===== src/rtl/pong_pkg.sv =====
// pong_pkg: shared score width, score ceiling and FSM state encoding.
// The score display decoder imports ScoreWidth from here so both sides agree.
package pong_pkg;

    localparam int ScoreWidth = 7;
    localparam int MaxScore   = 99;

    typedef enum logic [1:0] {
        IDLE     = 2'd0,
        SERVE    = 2'd1,
        PLAY     = 2'd2,
        GAMEOVER = 2'd3
    } state_e;

    // Adds one point but holds at MaxScore so the display never wraps to 0.
    function automatic logic [ScoreWidth-1:0] sat_inc(input logic [ScoreWidth-1:0] s);
        return (s >= ScoreWidth'(MaxScore)) ? s : s + 1'b1;
    endfunction

endpackage


===== src/rtl/serve_timer.sv =====
// serve_timer: counts frame ticks while enabled; done fires on the tick that
// brings the count to ServeFrames, so the caller can leave SERVE on that edge.
module serve_timer #(
    parameter int ServeFrames = 60
) (
    input  logic clk,
    input  logic reset,
    input  logic clear_i,
    input  logic enable_i,
    output logic done_o
);

    logic [7:0] count_q, count_d;

    always_comb count_d = clear_i ? 8'd0 : (enable_i ? count_q + 8'd1 : count_q);

    assign done_o = enable_i && !clear_i && (count_q == 8'(ServeFrames - 1));

    always_ff @(posedge clk) begin
        if (reset) count_q <= 8'd0;
        else       count_q <= count_d;
    end

endmodule


===== src/rtl/score_keeper.sv =====
// score_keeper: pong game sequencer -- serve delay, point scoring, win detect.
// Every output is a flop; inputs only reach outputs through next-state logic.
module score_keeper
    import pong_pkg::*;
#(
    parameter int WinScore    = 11,
    parameter int ServeFrames = 60
) (
    input  logic                  clk,
    input  logic                  reset,
    input  logic                  frameTick,
    input  logic                  start,
    input  logic                  pointLeft,
    input  logic                  pointRight,
    output logic [ScoreWidth-1:0] scoreLeft,
    output logic [ScoreWidth-1:0] scoreRight,
    output logic                  ballEnable,
    output logic                  serveDir,
    output logic                  gameOver,
    output logic                  winner
);

    localparam logic [ScoreWidth-1:0] WinVal = ScoreWidth'(WinScore);

    state_e                state_q, state_d;
    logic [ScoreWidth-1:0] left_q, left_d, right_q, right_d;
    logic [ScoreWidth-1:0] left_inc, right_inc;
    logic                  dir_q, dir_d, win_q, win_d, ball_q, over_q;
    logic                  serve_done;

    // Counter is held clear outside SERVE, so it always starts from 0 on entry.
    serve_timer #(.ServeFrames(ServeFrames)) u_timer (
        .clk      (clk),
        .reset    (reset),
        .clear_i  (state_q != SERVE),
        .enable_i (frameTick),
        .done_o   (serve_done)
    );

    assign left_inc  = sat_inc(left_q);
    assign right_inc = sat_inc(right_q);

    always_comb begin
        state_d = state_q;
        left_d  = left_q;
        right_d = right_q;
        dir_d   = dir_q;
        win_d   = win_q;
        unique case (state_q)
            IDLE:  state_d = start ? SERVE : IDLE;
            SERVE: state_d = serve_done ? PLAY : SERVE;
            PLAY: begin
                if (pointLeft && pointRight) begin
                    state_d = SERVE;
                end else if (pointLeft) begin
                    left_d  = left_inc;
                    dir_d   = 1'b1;
                    state_d = (left_inc == WinVal) ? GAMEOVER : SERVE;
                    win_d   = (left_inc == WinVal) ? 1'b0 : win_q;
                end else if (pointRight) begin
                    right_d = right_inc;
                    dir_d   = 1'b0;
                    state_d = (right_inc == WinVal) ? GAMEOVER : SERVE;
                    win_d   = (right_inc == WinVal) ? 1'b1 : win_q;
                end
            end
            GAMEOVER: begin
                if (start) begin
                    left_d  = '0;
                    right_d = '0;
                    dir_d   = 1'b1;
                    state_d = SERVE;
                end
            end
        endcase
    end

    always_ff @(posedge clk) begin
        if (reset) begin
            state_q <= IDLE;
            left_q  <= '0;
            right_q <= '0;
            dir_q   <= 1'b1;
            win_q   <= 1'b0;
            ball_q  <= 1'b0;
            over_q  <= 1'b0;
        end else begin
            state_q <= state_d;
            left_q  <= left_d;
            right_q <= right_d;
            dir_q   <= dir_d;
            win_q   <= win_d;
            ball_q  <= (state_d == PLAY);
            over_q  <= (state_d == GAMEOVER);
        end
    end

    assign scoreLeft  = left_q;
    assign scoreRight = right_q;
    assign ballEnable = ball_q;
    assign serveDir   = dir_q;
    assign gameOver   = over_q;
    assign winner     = win_q;

endmodule


===== config.mk =====
export PLATFORM = asap7
export DESIGN_NAME = score_keeper
export DESIGN_NICKNAME = d
export VERILOG_FILES = /design/src/rtl/pong_pkg.sv /design/src/rtl/serve_timer.sv /design/src/rtl/score_keeper.sv
export SDC_FILE = /design/constraint.sdc
export NUM_CORES = 1
export LEC_CHECK = 0
export BUFFER_PORTS_ARGS = -buffer_cell BUFx2_ASAP7_75t_R
export CORE_MARGIN = 2
export CORE_UTILIZATION = 58
export CORNER = WC
export DETAILED_ROUTE_END_ITERATION = 8
export GPL_TIMING_DRIVEN = 0
export HOLD_SLACK_MARGIN = 12.0
export PLACE_DENSITY_LB_ADDON = 0.1
export RECOVER_POWER = 100
export SETUP_SLACK_MARGIN = 15.0
export SKIP_LAST_GASP = 1
export SYNTH_ARGS = -nofsm -noshare
export SYNTH_HDL_FRONTEND = slang
export SYNTH_SLANG_ARGS = --single-unit

===== constraint.sdc =====
# times in ps, capacitances in fF
create_clock -name clk -period 480 [get_ports clk]
set_clock_uncertainty 10 [all_clocks]
set_input_delay 48 -clock clk [delete_from_list [all_inputs] [get_ports clk]]
set_output_delay 48 -clock clk [all_outputs]
set_load 1 [all_outputs]

# [Yosys cells after proc, flatten, opt, wreduce, memory -nomap -nowiden]
# Index checks and enable logic that the tools add are counted.
[totals] out_inout_bits=18 n_memories=0 inputBits=6 ram_bits=0 register_bits=28 latch_bits=0 wordCells=71 mem_bits_ro=0
[classes] mul=0 n_lt_le_gt_ge=2 div=0 bitwise=1 reduce_logical=13 shifts=0 n_addsub=3 n_eq_ne=16 mux=28
[ops] operator="$mux W7" count=8
[ops] operator="$pmux W7 S2" count=2
[ops] operator="$add A7 B1 Y7 const B" count=2
[ops] operator="$eq A7 B4 Y1 const B" count=2
[ops] operator="$ge A7 B7 Y1 const B" count=2
[ops] operator="$mux W2" count=7
[ops] operator="$ne A2 B2 Y1 const B" count=5
[ops] operator="$reduce_and A5 Y1" count=2
[ops] operator="$mux W1" count=9
[ops] operator="$add A8 B1 Y8 const B" count=1
[ops] operator="$eq A2 B2 Y1 const B" count=4
[ops] operator="$eq A8 B6 Y1 const B" count=1
[ops] operator="$pmux W2 S4" count=1
[ops] operator="$reduce_and A4 Y1" count=2
[ops] operator="$reduce_bool A2 Y1" count=3
[ops] operator="$ne A2 B1 Y1 const B" count=2
[ops] operator="$logic_and A1 B1 Y1" count=3
[ops] operator="$ne A3 B3 Y1 const B" count=1
[ops] operator="$eq A2 B1 Y1 const B" count=1
[ops] operator="$logic_not A2 Y1" count=1
[ops] operator="$pmux W1 S2" count=1
[ops] operator="$reduce_or A2 Y1" count=1
[ops] operator="$logic_not A1 Y1" count=1
[ops] operator="$not A1 Y1" count=1

# [Longest topological paths before layout]
# Gate-level depths: netlist of the first run.
[depth] word_depth=9 ltp_mapped=7 mapped_depth_nobuf=5

# [Modules after synthesis]
# From an unflattened synthesis of the first run, not the netlist that was laid out.
[unflattened] hier_cells=199 hier_area_um2=24.888
[by_module_without_submodules] module="score_keeper" area_each_um2=19.333 cells_each=160 seq_area_each_um2=5.832 instances=1
[by_module_without_submodules] module="serve_timer" area_each_um2=5.555 cells_each=39 seq_area_each_um2=2.333 instances=1

# [Worst setup path before layout of the first run]
# OpenSTA, ideal clock, no wires.
[synth_timing] kind="reg2reg" start="register left_q[0] (netlist: scoreLeft[0])" end="register ball_q (netlist: ballEnable)" arrival_ps=365.6 period_less_slack_ps=402.5 t_required_ps=443.2 path_buffers=1 slack_ps=77.5 setup_ps=26.8 stages_incl_launch_ff=7 path_cell_list="DFFHQNx1 AND3x1 AND5x1 AND4x2 OA22x2 OA211x2 BUFx6f"
[synth_via] elab_chain_cells=8 word_cells_on_any_way=9 classes_between="add/sub: 1; order compare: 1; eq/ne: 2; mux: 5"
[synth_lines] item="start: declaration" line_no="score_keeper.sv:26" rtl="logic [ScoreWidth-1:0] left_q, left_d, right_q, right_d;"
[synth_lines] item="start signal: assignment" line_no="score_keeper.sv:89" rtl="left_q <= left_d;"
[synth_lines] item="$add A7 B1 Y7 / $ge A7 B7 Y1 (equally long branches)" line_no="pong_pkg.sv:17" rtl="return (s >= ScoreWidth'(MaxScore)) ? s : s + 1'b1;"
[synth_lines] item="$mux W7 *" line_no="pong_pkg.sv:17"
[synth_lines] item="$eq A7 B4 Y1 *" line_no="score_keeper.sv:58" rtl="state_d = (left_inc == WinVal) ? GAMEOVER : SERVE;"
[synth_lines] item="$mux W2 *" line_no="score_keeper.sv:58"
[synth_lines] item="$mux W2 *" line_no="score_keeper.sv:55" rtl="end else if (pointLeft) begin"
[synth_lines] item="$mux W2 *" line_no="score_keeper.sv:53" rtl="if (pointLeft && pointRight) begin"
[synth_lines] item="$pmux W2 S4 *" line_no="score_keeper.sv:49" rtl="unique case (state_q)"
[synth_lines] item="$eq A2 B2 Y1 *" line_no="score_keeper.sv:93" rtl="ball_q <= (state_d == PLAY);"
[synth_lines] item="end signal: assignment" line_no="score_keeper.sv:93"
[synth_lines] item="end: declaration" line_no="score_keeper.sv:28" rtl="logic dir_q, dir_d, win_q, win_d, ball_q, over_q;"
# Every way passes the cells marked *; elsewhere a longest branch is shown, timed or not.
# A chain may end at the register's enable or synchronous reset.

# [Worst setup path after layout of the first run]
[layout_timing] start="register left_q[5] (netlist: scoreLeft[5])" end="register ball_q (netlist: ballEnable)"
# The elaborated chain is that of the path after synthesis.

==> run_results.csv, run 1 <==
group,metric,value,unit
run_status,outcome,"completed",
drt,vias_per_cell,6.71,
clocking,htree_levels,1,
clocking,numCtsBuffers,3,
logic_synthesis,synthFlopType,"DFFHQNx1",
drt,dr.pass1.iters,4,
job,drv_cap,0,
logic_synthesis,yosys-top-cells-area,"DFFHQNx1 33%, AND3x1 6.0%, AO21x1 5.3%",
critical_path,worstSetupPathType,"reg -> reg",
critical_path,startpoint_type,"flip-flop",
logic_synthesis,synth.top_cell.area_share,0.331,
timing,fin_crit_sh,0.916,
placed_design,placed_cell_area,27.6,um2
floorplanning,io_pins,24,
timing,max_freq,2280,MHz
global_route,grt_max_degree,17,
logic_synthesis,syn-cell-area,24.7,um2
timing,tightest_slew,107,ps
logic_synthesis,synthDistinctLibCells,31,
critical_path,path_max_fanout,7,
layout,n_fill_cell,233,
clocking,clk_latency,79,ps
timing,fin_setup_tns,0,ps
placed_design,io_buffers,21,
logic_synthesis,seq_area_frac_synth,0.331,
layout,post-route-util,0.701,
clocking,clock_path_buffers,2,
drt,wl_per_cell,1.65,um
timing,setup_viol,0,
power,p_leak,392,nW
logic_synthesis,synth_nets,208,
drt,drc,0,
global_route,overflow,0,
drt,wirelength,460,um
timing,rsz0062_at_grt,"no",
critical_path,required,533,ps
timing,min_period,439,ps
logic_synthesis,yosysMostFrequentCell,"DFFHQNx1",
placed_design,place_inst,269,
timing,hold_violations,0,
timing,drv_slew,0,
layout,multi_input_area,13.9,um2
critical_path,slowest_stage,"DFFHQNx1",
layout,fin_area,28.0,um2
floorplanning,die_w,10.5,um
critical_path,path_cells,"BUFx2 -> AND3x1 -> AND5x1 -> AND4x1 -> OA22x2 -> OA211x2 -> BUFx2",
power,power_density,3030,mW/mm2
critical_path,slowest_delay,89,ps
logic_synthesis,yosys_warnings,1,
drt,ant_nets,0,
layout,area_delta_synth_final,13.3,%
placed_design,post-place-ws,58.7,ps
clocking,cts-root-buf,"BUFx2",
timing,setup_slack,40.5,ps
logic_synthesis,synth_common_cells,"28 x DFFHQNx1, 24 x INVx1, 17 x AND3x1",
drt,dr_total_vias,1866,
layout,regArea,8.16,um2
logic_synthesis,async_reset_ff_frac,0,
layout,n_antenna_cell,0,
floorplanning,fp.dieArea,111,um2
floorplanning,start_util,0.619,
clocking,cts_tree,"built",
floorplanning,die_h,10.5,um
placed_design,place_congestion,0.501,
layout,drive_above_1_share,0.358,
global_route,grt_usage,0.0510,
logic_synthesis,postSynthRegisterBits,28,
layout,fin_nets,239,
global_route,grt_pass1_wl,768,um
floorplanning,core_region_area,39.9,um2
critical_path,cpMostUsedCell,"BUFx2",
power,peakVddDrop,0.00114,V
logic_synthesis,syn_avg_cell_area,0.122,um2
drt,drt_iter0_drc,31,
logic_synthesis,synth_cells,202,
timing,slew_headroom,0.666,
global_route,first_global_vias,1731,
floorplanning,rows,23,
layout,final_cells,278,
critical_path,critPathArrivalTime,492,ps
min_path,hp-class,"in -> reg",
critical_path,cp-end-kind,"flip-flop",
placed_design,place_hpwl,356,um
clocking,path_clk_slew,75,ps
clocking,clock_sinks,28,
logic_synthesis,yosysTopAreaCell,"DFFHQNx1",
-- cell type report --
cell class	count	area share
inverters	29	0.0542
plain buffers	9	0.0313
multi-input cells	136	0.496
well taps	46	0.0480
flip-flops and latches	28	0.292
repair buffers	26	0.0678
clock inverters	1	0.00261
clock buffers	3	0.00782
-- sequential cells by signal, summed over array words and instances, names as in the netlist --
name,count
gameOver,1
serveDir,1
winner,1
scoreLeft,7
u_timer.count_q,8
ballEnable,1
scoreRight,7
state_q,2
-- path summary, 6_finish.rpt --
| check | start | endpoint | slack (ps) | depth (start not counted) |
|---|---|---|---|---|
| worst max-delay path | scoreLeft[5] | ballEnable | 41 | 7 |
| worst min-delay path | start | scoreRight[6] | 22 | 4 |
| worst max register to register | scoreLeft[5] | ballEnable | 41 | 7 |
| worst min register to register | scoreLeft[6] | scoreLeft[6] | 87 | 1 |
-- kinds of logic after synthesis --
group	Yosys count	synth area share
flip-flops	28	0.331
buffers and inverters	38	0.106
XOR/XNOR	5	0.0325
AO/OA/AOI/OAI	52	0.236
AND/OR/NAND/NOR	79	0.294
-- through the flow --
step / hold WS, ps / power [mW]
finish: 22.0 / 0.0847
global route: 20.8 / 0.0863
CTS: 20.7 / 0.0851
detailed placement: 68.0 / 0.0637
global placement: 68.0 / 0.0636
floorplan: 63.3 / 0.0624
-- layout by cell type, fill, tap and decap left out, drive strengths merged --
| master | Yosys | layout |
|---|---|---|
| BUF | 9 | 38 |
| OR5 | 1 | 1 |
| OR3 | 11 | 11 |
| NOR2 | 7 | 7 |
| AOI21 | 9 | 9 |
| AO21 | 15 | 15 |
| AND2 | 8 | 8 |
| OAI21 | 5 | 5 |
| OR4 | 10 | 10 |
| XNOR2 | 2 | 2 |
| INV | 29 | 30 |
| OA211 | 4 | 4 |
| AOI211 | 3 | 3 |
| AND5 | 2 | 2 |
| OR2 | 6 | 6 |
| NAND2 | 11 | 11 |
| OA21 | 12 | 12 |
| OAI22 | 1 | 1 |
| AND4 | 6 | 6 |
| OA22 | 2 | 2 |
| AO31 | 1 | 1 |
| XOR2 | 3 | 3 |
| DFFHQN | 28 | 28 |
| AND3 | 17 | 17 |
-- what timing repair did --
item / in CTS / in global routing
hold buffers: 5 / 0
resized for setup: 0 / 0
setup endpoints to repair: 0 / 0
setup buffers: 0 / 0
endpoints found under the hold margin: 19 / 0
-- critical path: cells and delay by family, from the launching register on --
kind	cells	cell delay, ps
flip-flops	1	89
buffers and inverters	2	72
AO/OA/AOI/OAI	2	85
AND/OR/NAND/NOR	3	166
-- report_power, final --
group / leakage [nW] / internal, mW / switching [mW] / total [mW]
sequential: 71.5 / 0.0543 / 0.000180 / 0.0546
combinational: 316 / 0.00311 / 0.00386 / 0.00729
clock: 3.89 / 0.00590 / 0.0169 / 0.0228
-- routing by layer --
metal	up-vias	global-route usage	wire, um
M3	99	0.107	233
M6	0	0	0
M1	759	-	-
M7	-	0	0
M2	990	0.110	173
M5	0	0.0120	12
M4	18	0.0171	40
Note: power is estimated with default switching activity, not from simulation.
==> run 2, diff against run 1 <==
- CORE_MARGIN: 2 -> 1
==> run 2 against run 1 <==
Power is 2.2% higher. Global-route usage is 3.2 points higher. Design area is 0.16% higher. Largest power group unchanged. Cell count stayed put.
==> run_results.csv, run 2 (same netlist as run 1, synthesis figures left out) <==
group,metric,value,unit
layout,fin_area,28.0,um2
layout,max_flop_register,"u_timer.count_q",
clocking,clock_sinks,28,
floorplanning,core_region_area,40.2,um2
timing,rsz0062_at_grt,"no",
floorplanning,start_util,0.613,
timing,drv_slew,0,
critical_path,startpoint,"scoreLeft[5]",
critical_path,path_max_fanout,7,
layout,largest_reg_flops,8,
critical_path,r2r_start,"scoreLeft[5]",
critical_path,endpoint,"ballEnable",
timing,hold_violations,0,
global_route,first_global_vias,1843,
clocking,clock_path_buffers,2,
placed_design,io_buffers,21,
drt,dr.pass1.iters,3,
timing,fin_crit_sh,0.920,
power,peakVddDrop,0.00152,V
clocking,cts-root-buf,"BUFx2",
min_path,hp-class,"in -> reg",
timing,slew_headroom,0.664,
global_route,grt_pass1_wl,774,um
floorplanning,fp.dieArea,72.6,um2
timing,tightest_slew,107,ps
critical_path,cp-end-kind,"flip-flop",
layout,area_delta_synth_final,13.5,%
critical_path,worstRegToRegCells,7,
drt,dr_total_vias,1902,
drt,ant_nets,0,
placed_design,place_inst,269,
layout,final_cells,278,
layout,n_antenna_cell,0,
power,power_density,3090,mW/mm2
placed_design,place_hpwl,351,um
layout,fin_nets,239,
drt,wl_per_cell,1.67,um
clocking,path_clk_slew,76,ps
critical_path,startpoint_type,"flip-flop",
placed_design,place_congestion,0.503,
clocking,clk_latency,79,ps
critical_path,worstSetupPathType,"reg -> reg",
clocking,cts_tree,"built",
floorplanning,die_h,8.52,um
placed_design,placed_cell_area,27.6,um2
drt,drc,0,
global_route,grt_max_degree,16,
power,p_leak,392,nW
job,drv_cap,0,
drt,wirelength,463,um
drt,drt_iter0_drc,28,
timing,fin_setup_tns,0,ps
floorplanning,die_w,8.52,um
layout,n_fill_cell,231,
layout,drive_above_1_share,0.358,
run_status,outcome,"completed",
global_route,overflow,0,
clocking,numCtsBuffers,3,
clocking,htree_levels,1,
critical_path,rr_endpoint,"ballEnable",
timing,setup_viol,0,
critical_path,critPathArrivalTime,493,ps
drt,vias_per_cell,6.84,
floorplanning,rows,23,
layout,post-route-util,0.696,
timing,max_freq,2270,MHz
timing,min_period,441,ps
global_route,grt_usage,0.0832,
clocking,postCtsSetupRepairBufs,0,
layout,layout_commonest_cell,"BUFx2",
layout,final_cell_mix,"35 x BUFx2, 28 x DFFHQNx1, 24 x INVx1",
critical_path,rrSetupSlack,39,ps
power,finalPower,86.6,uW
floorplanning,io_pins,24,
critical_path,required,531,ps
run 2: worst max-delay path, cell delays in order (launching register included):
cell and delay (ps):
DFFHQNx1 90, BUFx2 47, AND3x1 43, AND5x1 61, AND4x1 61, OA22x2 46, OA211x2 38, BUFx2 26
run 2: worst min path at each step:
| stage | from | end | cells past startpoint |
|---|---|---|---|
| final | start | scoreLeft[6] | 4 |
| after global routing | start | scoreLeft[6] | 4 |
| after CTS | start | scoreRight[6] | 4 |
| after detailed placement | reset | scoreRight[2] | 2 |
| after global placement | reset | scoreRight[2] | 2 |
| after floorplan | reset | scoreLeft[0] | 2 |
run 2: final cells by class:
class | instances | area, um2 | area share
Sequential cell | 28 | 8.16 | 0.292
Buffer | 9 | 0.875 | 0.0312
Clock buffer | 4 | 0.335 | 0.0120
Timing Repair Buffer | 26 | 1.90 | 0.0677
Tap cell | 46 | 1.34 | 0.0479
Multi-Input combinational cell | 136 | 13.9 | 0.496
Inverter | 29 | 1.52 | 0.0541
run 2: what timing repair did:
| action | in CTS | in global routing |
|---|---|---|
| hold endpoints to repair | 19 | 0 |
| hold buffers | 5 | 0 |
| gates resized for setup | 0 | 0 |
| setup endpoints to repair | 0 | 0 |
run 2: stage by stage:
stage,hold WS [ps],worst slack [ps]
after floorplan,63.3,77.5
after global placement,68.2,61.1
after detailed placement,68.2,59.5
after CTS,22.0,46.9
after global routing,21.0,32.4
final,20.9,38.5
run 2: per-layer routing:
metal	vias to the layer above	GRT usage	wire length (um)
M7	-	0	0
M6	0	0	0
M5	0	0.0205	10
M4	17	0.0207	35
M3	92	0.186	244
M2	1034	0.174	172
M1	759	-	-
run 2: report_power, final:
group | leakage [nW] | switching [mW] | total (mW) | internal (mW)
Combinational | 316 | 0.00392 | 0.00735 | 0.00311
Sequential | 71.5 | 0.000188 | 0.0545 | 0.0543
Clock | 4.71 | 0.0166 | 0.0247 | 0.00804
==> run 3, diff against run 2 <==
- CORE_UTILIZATION: 58 -> 60
- CTS_BUF_LIST: unset -> BUFx8_ASAP7_75t_R
- SLEW_MARGIN: unset -> 25
==> run 3 against run 2 <==
First-iteration DRC count rose by 93%. Count of clock-buffer cells in the layout did not move. Maximum frequency rose by 3.6%. Core utilization rose by 1.4 points. Global-route usage fell by 0.42 points. Sequential power barely moved. Routed wire length fell by 6.5%. Design area rose by 0.26%. Power rose by 16%. Clock power rose by 58%. Register-to-register slack improved by 15 ps. Critical endpoint unchanged.
==> run_results.csv, run 3 (same netlist as run 1, synthesis figures left out) <==
group,metric,value,unit
power,power.share.combinational,0.068,
drt,vias_per_cell,6.61,
placed_design,place_congestion,0.489,
floorplanning,rows,23,
critical_path,required,520,ps
timing,hold_violations,0,
floorplanning,fp.dieArea,70.8,um2
min_path,hold_end,"scoreRight[2]",
global_route,use_m3,0.179,
drt,drt_iter0_drc,54,
placed_design,place_inst,269,
floorplanning,core_region_area,39.6,um2
global_route,first_global_vias,1764,
drt,dr.pass1.iters,2,
clocking,postCtsSetupRepairBufs,0,
clocking,post_cts_resize_count,0,
global_route,m4_usage,0.0228,
critical_path,path_max_fanout,7,
global_route,grt_usage,0.0790,
timing,setup_viol,0,
critical_path,startpoint,"scoreLeft[0]",
global_route,grt_max_degree,16,
timing,drv_slew,0,
placed_design,io_buffers,21,
power,clkPwrFrac,0.388,
global_route,globalRoute.busiestLayer,"M3",
floorplanning,start_util,0.624,
timing,rsz0062_at_grt,"no",
global_route,overflow,0,
power,peakVddDrop,0.00169,V
power,p_int,79.5,uW
placed_design,place_hpwl,333,um
clocking,numCtsBuffers,3,
drt,wirelength,433,um
global_route,grt_use_m2,0.160,
clocking,clock_path_buffers,2,
drt,drc,0,
timing,hold_ws,18.2,ps
layout,drive_above_1_share,0.346,
timing,max_freq,2350,MHz
timing,slew_headroom,0.671,
timing,min_period,426,ps
placed_design,post-place-ws,58.4,ps
layout,final_cells,274,
clocking,path_clk_slew,28,ps
floorplanning,io_pins,24,
clocking,clk_latency,67,ps
critical_path,worstSetupPathType,"reg -> reg",
critical_path,worstRegToRegCells,6,
drt,wl_per_cell,1.58,um
power,p_seq_frac,0.544,
timing,fin_crit_sh,0.888,
run_status,outcome,"completed",
min_path,hold_depth,3,
critical_path,cp-end-kind,"flip-flop",
job,drv_cap,0,
layout,area_delta_synth_final,13.8,%
timing,setup_slack,54.0,ps
critical_path,r2r_start,"scoreLeft[0]",
drt,ant_nets,0,
power,p_leak,397,nW
layout,max_flop_register,"u_timer.count_q",
layout,n_antenna_cell,0,
drt,dr_total_vias,1812,
clocking,cts_hold_buffers,1,
floorplanning,die_w,8.41,um
critical_path,critPathArrivalTime,466,ps
clocking,clock_sinks,28,
power,power_density,3590,mW/mm2
power,switchingPower,20.9,uW
min_path,hp-class,"in -> reg",
critical_path,rrSetupSlack,54,ps
critical_path,startpoint_type,"flip-flop",
power,swShare,0.207,
critical_path,rr_endpoint,"ballEnable",
layout,largest_reg_flops,8,
timing,tightest_slew,105,ps
clocking,cts_tree,"built",
layout,fin_nets,235,
global_route,grt_pass1_wl,729,um
layout,final_cell_mix,"28 x BUFx2, 28 x DFFHQNx1, 24 x INVx1",
clocking,cts-root-buf,"BUFx8",
clocking,htree_levels,1,
floorplanning,die_h,8.41,um
power,finalPower,101,uW
timing,fin_setup_tns,0,ps
min_path,holdCritStartpoint,"reset",
-- run 3: how the worst max path moves through the flow --
stage                       endpoint  slack [ps]  depth (start not counted)
after global routing      ballEnable          46                          7
after detailed placement  ballEnable          58                          6
after global placement    ballEnable          60                          6
final                     ballEnable          54                          6
after CTS                 ballEnable          61                          6
after floorplan           ballEnable          78                          6
-- run 3: area by class of cell --
| class | count | area [um2] |
|---|---|---|
| Buffer | 9 | 0.875 |
| Clock buffer | 4 | 0.700 |
| Fill cell | 221 | 11.5 |
| Inverter | 29 | 1.52 |
| Multi-Input combinational cell | 136 | 13.9 |
| Sequential cell | 28 | 8.16 |
| Tap cell | 46 | 1.34 |
| Timing Repair Buffer | 22 | 1.60 |
-- run 3: power by group through the flow --
stage	combinational [mW]	sequential [mW]	clock, mW
final	0.00690	0.0548	0.0391
after global routing	0.00717	0.0548	0.0406
after CTS	0.00707	0.0548	0.0393
after floorplan	0.00567	0.0568	0
after detailed placement	0.00692	0.0568	0
after global placement	0.00681	0.0568	0
-- run 3: critical path, stage by stage (launching register included) --
cell and delay, ps:
DFFHQNx1 115, AND3x1 52, AND5x1 61, AND4x1 60
OA22x2 46, OA211x2 39, BUFx2 26
-- run 3: metal layers --
| metal | up-vias | routed length (um) |
|---|---|---|
| M7 | - | 0 |
| M6 | 0 | 0 |
| M5 | 0 | 11 |
| M4 | 17 | 32 |
| M3 | 85 | 229 |
| M2 | 959 | 160 |
| M1 | 751 | - |
-- run 3: stage by stage --
stage,area [um2],utilization
floorplan,24.7,-
global placement,27.6,0.696
detailed placement,27.6,0.696
CTS,28.3,0.716
global route,28.1,0.710
finish,28.1,0.710
